File: config.mk
export PLATFORM = ihp-sg13g2
export DESIGN_NAME = core_run_ctrl
export DESIGN_NICKNAME = d
export VERILOG_FILES = /design/src/rtl/core_ctrl_pkg.sv /design/src/rtl/core_tick_gen.sv /design/src/rtl/core_run_ctrl.sv
export SDC_FILE = /design/constraint.sdc
export NUM_CORES = 1
export LEC_CHECK = 0
export ABC_AREA = 1
export BUFFER_PORTS_ARGS = -buffer_cell sg13g2_buf_2
export CORE_AREA = 18 18 82 85
export CTS_CLUSTER_DIAMETER = 120
export DETAILED_ROUTE_END_ITERATION = 8
export DIE_AREA = 0 0 100 103
export HOLD_SLACK_MARGIN = 0.02
export SKIP_LAST_GASP = 1
export SYNTH_ARGS = -nofsm -noshare
export SYNTH_HDL_FRONTEND = slang
export SYNTH_SLANG_ARGS = --single-unit
File: constraint.sdc
create_clock -name clk -period 2.45 [get_ports clk]
set_input_delay 0.6125 -clock clk [delete_from_list [all_inputs] [get_ports clk]]
set_output_delay 0.6125 -clock clk [all_outputs]
set_load 0.005 [all_outputs]
File: src/rtl/core_ctrl_pkg.sv
// Shared definitions for the core run/halt/step sequencer:
// state encodings and the stall counter saturation value.
package core_ctrl_pkg;

   typedef enum logic [1:0] {
      HALT  = 2'd0,
      RUN   = 2'd1,
      STEP  = 2'd2,
      STALL = 2'd3
   } run_state_t;

   localparam logic [15:0] STALL_CNT_MAX = 16'hFFFF;

endpackage

File: src/rtl/core_tick_gen.sv
// Free-running modulo-DIV_RATIO divider. The registered tick output is
// high during the cycle in which the count equals DIV_RATIO-1.
module core_tick_gen #(
   parameter int DIV_RATIO = 9
) (
   input  logic clk,
   input  logic n_rst,
   output logic tick
);

   localparam logic [7:0] LAST     = 8'(DIV_RATIO - 1);
   localparam logic [7:0] PRE_LAST = 8'(DIV_RATIO - 2);

   logic [7:0] count_reg;
   logic       tick_reg;

   // Count wraps at DIV_RATIO-1; tick is registered one count early so it
   // lines up with the terminal count.
   always_ff @(posedge clk) begin
      if (!n_rst) begin
         count_reg <= 8'd0;
         tick_reg  <= 1'b0;
      end else begin
         count_reg <= (count_reg == LAST) ? 8'd0 : count_reg + 8'd1;
         tick_reg  <= (count_reg == PRE_LAST);
      end
   end

   assign tick = tick_reg;

endmodule

File: src/rtl/core_run_ctrl.sv
// Run/halt/single-step sequencer for the core. Issues one-cycle core
// enables on divider ticks, withholds them when the writeback buffer is
// near full, and produces the buffer push strobe one cycle after core_en.
// Optional feature macro: CORE_RUN_CTRL_STALL_CNT_EN (stall tick counter).
module core_run_ctrl
   import core_ctrl_pkg::*;
#(
   parameter int DIV_RATIO   = 9,
   parameter int OCC_W       = 6,
   parameter int FULL_THRESH = 30
) (
   input  logic             clk,
   input  logic             n_rst,
   input  logic             run_req,
   input  logic             halt_req,
   input  logic             step_req,
   input  logic [OCC_W-1:0] buffer_occ,
   input  logic             wb_valid,
   output logic             core_en,
   output logic             buf_push,
   output logic [1:0]       state_out,
   output logic [15:0]      stall_cnt
);

   localparam logic [OCC_W-1:0] THRESH = OCC_W'(FULL_THRESH);

   logic       tick;
   logic       occ_full;
   run_state_t state_reg;
   run_state_t state_next;
   run_state_t req_state;
   logic       core_en_reg;
   logic       core_en_next;
   logic       buf_push_reg;
   logic       stall_inc;

   core_tick_gen #(
      .DIV_RATIO (DIV_RATIO)
   ) u_tick_gen (
      .clk   (clk),
      .n_rst (n_rst),
      .tick  (tick)
   );

   assign occ_full = (buffer_occ >= THRESH);

   // Resolve requests first, then apply the tick action to the resolved state.
   always_comb begin
      req_state    = state_reg;
      state_next   = state_reg;
      core_en_next = 1'b0;
      stall_inc    = 1'b0;

      case (state_reg)
         HALT: begin
            if (halt_req)      req_state = HALT;
            else if (step_req) req_state = STEP;
            else if (run_req)  req_state = RUN;
         end
         RUN, STEP, STALL: begin
            if (halt_req) req_state = HALT;
         end
         default: req_state = HALT;
      endcase

      state_next = req_state;
      if (tick) begin
         case (req_state)
            RUN: begin
               if (occ_full) begin
                  state_next = STALL;
                  stall_inc  = 1'b1;
               end else begin
                  core_en_next = 1'b1;
               end
            end
            STEP: begin
               if (occ_full) begin
                  stall_inc = 1'b1;
               end else begin
                  core_en_next = 1'b1;
                  state_next   = HALT;
               end
            end
            STALL: begin
               if (occ_full) begin
                  stall_inc = 1'b1;
               end else begin
                  core_en_next = 1'b1;
                  state_next   = RUN;
               end
            end
            default: ;
         endcase
      end
   end

   // State, core enable and the push pipeline stage; reset drops any pending push.
   always_ff @(posedge clk) begin
      if (!n_rst) begin
         state_reg    <= HALT;
         core_en_reg  <= 1'b0;
         buf_push_reg <= 1'b0;
      end else begin
         state_reg    <= state_next;
         core_en_reg  <= core_en_next;
         buf_push_reg <= core_en_reg & wb_valid;
      end
   end

`ifdef CORE_RUN_CTRL_STALL_CNT_EN
   logic [15:0] stall_cnt_reg;

   // Saturating count of ticks withheld because of buffer backpressure.
   always_ff @(posedge clk) begin
      if (!n_rst) begin
         stall_cnt_reg <= 16'd0;
      end else if (stall_inc && (stall_cnt_reg != STALL_CNT_MAX)) begin
         stall_cnt_reg <= stall_cnt_reg + 16'd1;
      end
   end

   assign stall_cnt = stall_cnt_reg;
`else
   logic stall_inc_unused;
   assign stall_inc_unused = stall_inc;
   assign stall_cnt        = 16'h0000;
`endif

   assign core_en   = core_en_reg;
   assign buf_push  = buf_push_reg;
   assign state_out = state_reg;

endmodule

After elaboration in Yosys (flattened, before gate mapping)
Index checks and enable logic that the tools add are counted.
Operators by class
  add/sub/neg operators: 1
  order comparisons: 1
  eq/ne operators: 8
  mux-type cells: 11
  bitwise logic cells: 2
  reduce and logical (&&, ||, !) cells: 5
Operators by type and width (count)
  $mux W2: 8
  $add A8 B1 Y8 const B: 1
  $eq A2 B2 Y1 const B: 4
  $eq A8 B3 Y1 const B: 1
  $eq A8 B4 Y1 const B: 1
  $ge A6 B5 Y1 const B: 1
  $pmux W2 S3: 1
  $reduce_or A3 Y1: 2
  $eq A2 B1 Y1 const B: 2
  $pmux W2 S2: 1
  $reduce_and A3 Y1: 1
  $logic_not A2 Y1: 1
  $reduce_or A2 Y1: 1
  $and A1 B1 Y1: 1
  $mux W1: 1
  $not A1 Y1: 1
Storage, ports and cells
  register bits: 13
  bits of input ports: 12
  output and inout port bits: 20
  word-level logic and storage cells: 33

Logic depth before layout (Yosys ltp)
Gate-level depths: netlist (run 1).
  word-level depth: 7
  depth in mapped cells: 6
  gate-level depth less buffers: 6

Hierarchy
From an unflattened synthesis (run 1), not the netlist that was laid out.
Unflattened totals
  cells, all modules: 90
  area total of the unflattened synthesis: 1286.4 um^2
Modules (own cells, without submodules)
  core_tick_gen: instances 1, cells each 45, area each 745.7 um^2, seq. area each 440.9 um^2
  core_run_ctrl: instances 1, cells each 45, area each 540.7 um^2, seq. area each 196.0 um^2

Least setup slack after synthesis (run 1)
No wires, ideal clock.
  path type: input to register
  start: input port buffer_occ[4]
  end: register state_reg[1], in the netlist state_out[1]
  setup time: 122 ps
  arrival: 908 ps
  required time: 2328 ps
  path slack: 1420 ps
  stages: 4
  path buffers: 0
  cells stage by stage: nand4_1 -> nand2b_1 -> nand3_1 -> a21oi_1
On the way
  word-level cells in the longest chain between the ends: 4
  elaborated cells between the ends (all ways): 6
  classes of those cells: 1 x order compare; 5 x mux
RTL lines
  start, declared: line core_run_ctrl.sv:17  | input logic [OCC_W-1:0] buffer_occ,
  $ge A6 B5 Y1 *: line core_run_ctrl.sv:45  | assign occ_full = (buffer_occ >= THRESH);
  $mux W2, on equally long branches: line core_run_ctrl.sv:86, core_run_ctrl.sv:70, core_run_ctrl.sv:78
  $pmux W2 S3 *: line core_run_ctrl.sv:68  | case (req_state)
  $mux W2 *: line core_run_ctrl.sv:67  | if (tick) begin
  end signal, assigned: line core_run_ctrl.sv:105  | state_reg <= state_next;
  end, declared: line core_run_ctrl.sv:29  | run_state_t state_reg;
Mark *: on every way between the ends. The rest lies on a longest branch, timed or not.
A chain may end at the register's enable or synchronous reset.

Worst setup path after layout (run 1)
  start: register state_reg[0], in the netlist state_out[0]
  end: output port state_out[0]
RTL lines
  end, declared: line core_run_ctrl.sv:21  | output logic [1:0] state_out,
No word-level cell between the ends.

==> reports/qor.csv, run 1 <==
stage;metric;value;unit
finish;syn_to_final_growth;19.79;%
floorplan;taps;0;
sta;final-max-slew-violation-count;0;
finish;drive_above_1_share;16.81;%
finish;num_antenna_cells;0;
logic_synthesis;synth_seq_area_share;52.62;%
setup_path;cpMaxStageDelayCell;dfrbpq_1;
logic_synthesis;synth.ff_latch_count;13;
floorplan;chipWidth;100;µm
setup_path;reg2reg_slack;1.45;ns
sta;fin_skew;0.003375;ns
finish;n_fill_cell;283;
cts;clk_pin_slew;0.07;ns
pwr;vdd_drop_max;1.947;mV
cts;cts_tree;done;
placement;pre_cts_ws;1.268;ns
logic_synthesis;syn_area_per_cell;14.41;µm²
cts;hold_buffers;0;
setup_path;reg2reg_depth;5;
setup_path;crit_family;flip-flops;
sta;setup-tns-final;0;ns
sta;timing.slew.headroom;87.95;%
route;drc;0;
setup_path;required;1.84;ns
grt;grt_first_pass_wirelength;3.240;mm
floorplan;rows;17;
sta;fanout_violations;0;
setup_path;criticalPathCategory;reg2out;
sta;worstMarginPinSlew;0.3022;ns
route;drt_iter0_drc;42;
pwr;powerDensity;263.8;mW/mm²
logic_synthesis;syn_inst;84;
setup_path;endpoint_kind;output port;
floorplan;start_util;29.72;%
setup_path;critPathMaxFanout;3;
finish;largest_register_ffs;8;
logic_synthesis;synth.cells.most_frequent;buf_1, dfrbpq_1, inv_1, nor2_1, nor3_1;
setup_path;cp.depth;1;
setup_path;worstSetupStartpoint;state_out[0];
logic_synthesis;synth_ff_type;dfrbpq_1;
logic_synthesis;yosysTopAreaCellShare;52.62;%
setup_path;reg2reg_from;u_tick_gen.count_reg[0];
worst_hold_path;holdPathStages;1;
flow_run;drv_cap;0;
finish;nets;126;
logic_synthesis;netlist_area;0.001210;mm²
cts;cts_made_buffers;3;
logic_synthesis;synth.distinct_cells;19;
placement;placed_cell_area;0.001417;mm²
logic_synthesis;yosys-top-cells-area;dfrbpq_1, buf_1, nor2_1;
logic_synthesis;ys.warnings.count;1;
sta;period_needed;1.083;ns
sta;fin_hold_ws;0.2895;ns
sta;layout_setup_ws;1.367;ns
floorplan;die_y;103;µm
worst_hold_path;whs_endpoint;buf_push;
placement;dp_hpwl;1.808;mm
worst_hold_path;hp-start;core_en;
setup_path;path_buf_inv;1;
cts;postCtsSetupBuffers;0;
logic_synthesis;synth_top_cell_by_area;dfrbpq_1;
placement;place_congestion;0.5073;
sta;max_freq;923.3;MHz
grt;grt_use_total;2.972;%
finish;design_area;0.001450;mm²
worst_hold_path;hold_class;reg2reg;
route;wirelength;2.106;mm
floorplan;io_pins;32;
setup_path;critical_path.max_stage_delay;0.22;ns
setup_path;r2r-end;u_tick_gen.count_reg[7];
cts;cts_resized;0;
floorplan;core;0.004072;mm²
logic_synthesis;synth_most_common_cell;buf_1;
route;ant_nets;0;
route;dr_total_vias;504;
pwr;p_leak;164.4;nW
status;status;finished clean;
cts;clock_latency;0.17;ns
grt;grt_max_degree;8;
grt;antenna_found_initial;0;
sta;period_share;44.21;%
route;drt_first_pass_iters;4;
setup_path;critPathArrivalTime;0.47;ns
setup_path;crit_path_start_kind;register;
sta;setup_violations;0;
cts;cts.sinks;13;
route;viasPerCell;4.460;
floorplan;die-area;0.01030;mm²
pwr;power.total;0.3824;mW
cts;h-tree-depth;1;
grt;grt_pass1_vias;527;
sta;rsz0062_at_grt;false;
placement;io_buffers;14;
setup_path;crit_chain;buf_2;
cts;cts-root-buf;buf_2;
cts;clockBufferDepth;2;
grt;grt-ovfl-total;0;
sta;hold_viol;0;
route;wl_per_cell;18.64;µm
how the worst max path moves through the flow:
stage | end | slack, ns
global route | u_tick_gen.count_reg[7] | 1.30
global placement | u_tick_gen.count_reg[6] | 1.28
floorplan | state_out[1] | 1.42
detailed placement | u_tick_gen.count_reg[6] | 1.27
finish | state_out[0] | 1.37
CTS | state_out[0] | 1.35
cell families (layout without fill, tap and decap cells):
group / Yosys count / count (layout) / share of synthesized area [%]
and+or+nand+nor: 37 / 37 / 27.59
buffers and inverters: 26 / 28 / 14.09
DFF: 13 / 13 / 52.62
AOI/OAI and AO/OA: 6 / 6 / 4.498
other: 2 / 29 / 1.199
report_power, final:
| part | internal (mW) | total [mW] | switching (mW) |
|---|---|---|---|
| Clock | 0.0259 | 0.0690 | 0.0430 |
| Sequential | 0.289 | 0.291 | 0.00231 |
| Combinational | 0.00827 | 0.0221 | 0.0138 |
| Total | 0.323 | 0.382 | 0.0591 |
through the flow:
stage                     instances  utilization, %
after global placement          109           34.80
after CTS                       113           35.61
after global routing            113           35.61
after floorplan                 111               -
after detailed placement        109           34.80
final                           113           35.61
placed cells by master (no fill, tap or decap):
| cell type | synthesis | final |
|---|---|---|
| tiehi | 1 | 13 |
| tielo | 1 | 16 |
| nor3_2 | 1 | 1 |
| nor4_1 | 2 | 2 |
| nor2b_1 | 1 | 1 |
| nand2_1 | 5 | 5 |
| buf_2 | 0 | 17 |
| dfrbpq_1 | 13 | 13 |
| and3_1 | 1 | 1 |
| nand3_1 | 5 | 5 |
| nand3b_1 | 1 | 1 |
| nor2_1 | 10 | 10 |
| nor3_1 | 6 | 6 |
| o21ai_1 | 2 | 2 |
| inv_1 | 10 | 11 |
| nor2b_2 | 1 | 1 |
| nand4_1 | 2 | 2 |
| nand2b_1 | 2 | 2 |
| a21oi_1 | 4 | 4 |
routing by layer:
| metal | GRT usage (%) | up-vias | wire, µm |
|---|---|---|---|
| Metal1 | - | 295 | - |
| Metal2 | 7.370 | 206 | 1195 |
| Metal3 | 4.751 | 3 | 901 |
| Metal4 | 0 | 0 | 9 |
| Metal5 | 0 | - | 0 |
final cells by class:
cell class              count  area (µm²)  share of cell area [%]
clock buffers               3       27.22                   1.877
clock inverters             1       5.443                  0.3755
flip-flops and latches     13       636.9                   43.93
repair buffers             14       127.0                   8.761
multi-input cells          43       388.3                   26.78
tie cells                  29       210.5                   14.52
inverters                  10       54.43                   3.755
(Power assumes the default switching activity.)
==> run 2: changes to the inputs <==
--- a/config.mk
+++ b/config.mk
@@ -5,7 +5,7 @@
 export SDC_FILE = /design/constraint.sdc
 export NUM_CORES = 1
 export LEC_CHECK = 0
-export ABC_AREA = 1
+export ABC_AREA = 0
 export BUFFER_PORTS_ARGS = -buffer_cell sg13g2_buf_2
 export CORE_AREA = 18 18 82 85
 export CTS_CLUSTER_DIAMETER = 120
==> constraint.sdc (replaced) <==
create_clock -name clk -period 1.1 [get_ports clk]
set_input_delay 0.275 -clock clk [delete_from_list [all_inputs] [get_ports clk]]
set_output_delay 0.275 -clock clk [all_outputs]
set_load 0.005 [all_outputs]
==> run 2 against run 1 <==
Effect of this change:
- setup slack got worse by 1.2 ns
- via count fell by 6.2%
- synthesized cell count fell by 9.5%
- area after synthesis rose by 0.75%
- clock skew rose by 0.0031 ns
- worst hold slack got worse by 0.056 ns
- critical endpoint is now u_tick_gen.count_reg[7]
- largest power group unchanged
- sequential share of layout area fell by 0.27 points
==> reports/qor.csv, run 2 <==
stage;metric;value;unit;change
sta;fanout_violations;0;;unchanged
sta;timing.slew.headroom;94.59;%;was 87.95%
grt;grt_pass1_vias;539;;was 527
route;dr_total_vias;473;;was 504
logic_synthesis;synth.ff_latch_count;13;;unchanged
cts;clockBufferDepth;2;;unchanged
setup_path;cp-endpoint;u_tick_gen.count_reg[7];;was state_out[0]
cts;cts_made_buffers;3;;unchanged
cts;clock_latency;0.17;ns;about the same
grt;grt_max_degree;8;;unchanged
worst_hold_path;hold_class;in2reg;;was reg2reg
pwr;swShare;15.45;%;about the same
cts;hold_buffers;0;;unchanged
pwr;powerDensity;589.1;mW/mm²;was 263.8 mW/mm²
sta;worstMarginPinSlew;0.1356;ns;was 0.3022 ns
logic_synthesis;yosys-top-cells-area;dfrbpq_1, buf_1, nor2_1;;unchanged
cts;postCtsSetupBuffers;0;;unchanged
sta;setup-tns-final;0;ns;unchanged
logic_synthesis;synth_most_common_cell;buf_1;;unchanged
sta;period_share;84.00;%;
setup_path;cpMaxStageDelayCell;dfrbpq_1;;unchanged
setup_path;critPathMaxFanout;6;;was 3
setup_path;endpoint_kind;register;;was output port
sta;fin_hold_ws;0.2339;ns;was 0.2895 ns
sta;final-max-slew-violation-count;0;;unchanged
setup_path;reg2reg_depth;4;;was 5
cts;cts.sinks;13;;unchanged
grt;grt_first_pass_wirelength;3.362;mm;was 3.240 mm
sta;max_freq;1082;MHz;
pwr;p_leak;164.8;nW;was 164.4 nW
route;viasPerCell;4.505;;was 4.460
floorplan;start_util;29.95;%;was 29.72%
route;drt_first_pass_iters;2;;was 4
cts;clk_pin_slew;0.07;ns;about the same
logic_synthesis;ys.warnings.count;1;;unchanged
finish;syn_to_final_growth;19.64;%;was 19.79%
setup_path;critical_path.max_stage_delay;0.27;ns;was 0.22 ns
setup_path;criticalPathCategory;reg2reg;;was reg2out
finish;stdcell_count;105;;was 113
pwr;p_int;0.7264;mW;was 0.3232 mW
finish;design_area;0.001459;mm²;was 0.001450 mm²
logic_synthesis;synth.cells.most_frequent;buf_1, dfrbpq_1, nor2_1;;was buf_1, dfrbpq_1, inv_1, nor2_1, nor3_1
pwr;seqPwrFrac;76.6;%;was 76.2%
worst_hold_path;holdPathStages;2;;was 1
logic_synthesis;synth_top_cell_by_area;dfrbpq_1;;unchanged
logic_synthesis;netlist_area;0.001219;mm²;was 0.001210 mm²
finish;largest_register_ffs;8;;unchanged
cts;cts-root-buf;buf_2;;unchanged
finish;utilization;35.83;%;was 35.61%
floorplan;io_pins;32;;unchanged
sta;fin_skew;0.006523;ns;was 0.003375 ns
placement;place_congestion;0.4914;;was 0.5073
cts;h-tree-depth;1;;unchanged
logic_synthesis;syn_area_per_cell;16.04;µm²;was 14.41 µm²
sta;period_needed;0.9240;ns;
floorplan;die-area;0.01030;mm²;unchanged
floorplan;die_y;103;µm;unchanged
logic_synthesis;synth_seq_area_share;52.23;%;was 52.62%
grt;antenna_found_initial;0;;unchanged
cts;cts_tree;done;;unchanged
placement;dp_hpwl;1.819;mm;was 1.808 mm
setup_path;critPathArrivalTime;0.97;ns;was 0.47 ns
setup_path;reg2reg_from;u_tick_gen.count_reg[0];;unchanged
grt;grt_use_total;3.013;%;was 2.972%
logic_synthesis;synth_ff_type;dfrbpq_1;;unchanged
route;drt_iter0_drc;45;;was 42
floorplan;core;0.004072;mm²;unchanged
floorplan;chipWidth;100;µm;unchanged
placement;io_buffers;14;;unchanged
pwr;vdd_drop_max;2.077;mV;was 1.947 mV
route;wirelength;2.090;mm;was 2.106 mm
pwr;combinationalPowerShare;5.9;%;was 5.8%
setup_path;r2r-end;u_tick_gen.count_reg[7];;unchanged
finish;most-common-layout-cells;buf_2, tielo, dfrbpq_1, tiehi, nor2_1;;was buf_2, tielo, dfrbpq_1, tiehi, inv_1
floorplan;taps;0;;unchanged
setup_path;required;1.15;ns;was 1.84 ns
route;ant_nets;0;;unchanged
setup_path;reg2reg_slack;0.18;ns;was 1.45 ns
pwr;power_switching;0.1327;mW;was 0.05908 mW
floorplan;rows;17;;unchanged
setup_path;crit_chain;and3_2 > nand4_1 > xor2_1 > nor2_1;;was buf_2
finish;final_common_cell;buf_2;;unchanged
logic_synthesis;syn_inst;76;;was 84
setup_path;crit_path_start_kind;register;;unchanged
logic_synthesis;yosysTopAreaCellShare;52.23;%;was 52.62%
flow_run;drv_cap;0;;unchanged
route;drc;0;;unchanged
grt;grt-ovfl-total;0;;unchanged
finish;drive_above_1_share;19.05;%;was 16.81%
logic_synthesis;synth.distinct_cells;24;;was 19
placement;placed_cell_area;0.001426;mm²;was 0.001417 mm²
cts;cts_resized;0;;unchanged
finish;num_antenna_cells;0;;unchanged
placement;dp.cells;101;;was 109
sta;setup_violations;0;;unchanged
route;wl_per_cell;19.90;µm;was 18.64 µm
finish;nets;118;;was 126
sta;rsz0062_at_grt;false;;unchanged
pwr;p_clk_share;17.5;%;was 18.0%
setup_path;worstSetupStartpoint;u_tick_gen.count_reg[0];;was state_out[0]
status;status;finished clean;;unchanged
sta;hold_viol;0;;unchanged
[run 2: how the worst min path moves through the flow]
stage	to	startpoint	slack, ns
global placement	buf_push	core_en	0.27
finish	state_out[0]	halt_req	0.23
global route	state_out[0]	halt_req	0.21
detailed placement	buf_push	core_en	0.28
floorplan	buf_push	core_en	0.27
CTS	state_out[0]	halt_req	0.23
[run 2: layout make-up]
type | count | area, µm²
clock buffer | 3 | 27.22
clock inverter | 1 | 5.443
fill | 277 | 2613
inverter | 3 | 16.33
multi-input combinational | 42 | 435.5
sequential | 13 | 636.9
tie | 29 | 210.5
timing repair buffer | 14 | 127.0
[run 2: worst max-delay path, delay by kind of cell (launching register included)]
family	cells	cell delay [ns]
xor+xnor	1	0.12
flops	1	0.27
simple gates	3	0.41
[run 2: logic make-up after synthesis]
group	synth area share, %
compound gates	2.232
xor+xnor	8.333
buf+inv	10.86
flops	52.23
other cells	1.190
simple gates	25.15
[run 2: power groups by stage]
stage | Combinational [mW] | Clock (mW) | Sequential (mW)
floorplan | 0.0384 | 0 | 0.669
global placement | 0.0458 | 0 | 0.671
detailed placement | 0.0472 | 0 | 0.672
CTS | 0.0475 | 0.160 | 0.657
global route | 0.0585 | 0.183 | 0.656
finish | 0.0507 | 0.150 | 0.658
[run 2: routing by layer]
layer	GRT usage, %	up-vias	routed length (µm)
Metal5	0	-	0
Metal1	-	274	-
Metal3	4.678	0	1009
Metal4	0	0	0
Metal2	7.646	199	1081
[run 2: through the flow]
step                      worst slack (ns)  total power, mW
final                               0.1760           0.8593
after global routing                0.1089           0.8979
after CTS                           0.1798           0.8648
after detailed placement            0.2130           0.7189
after global placement              0.2433           0.7164
after floorplan                     0.2885           0.7073
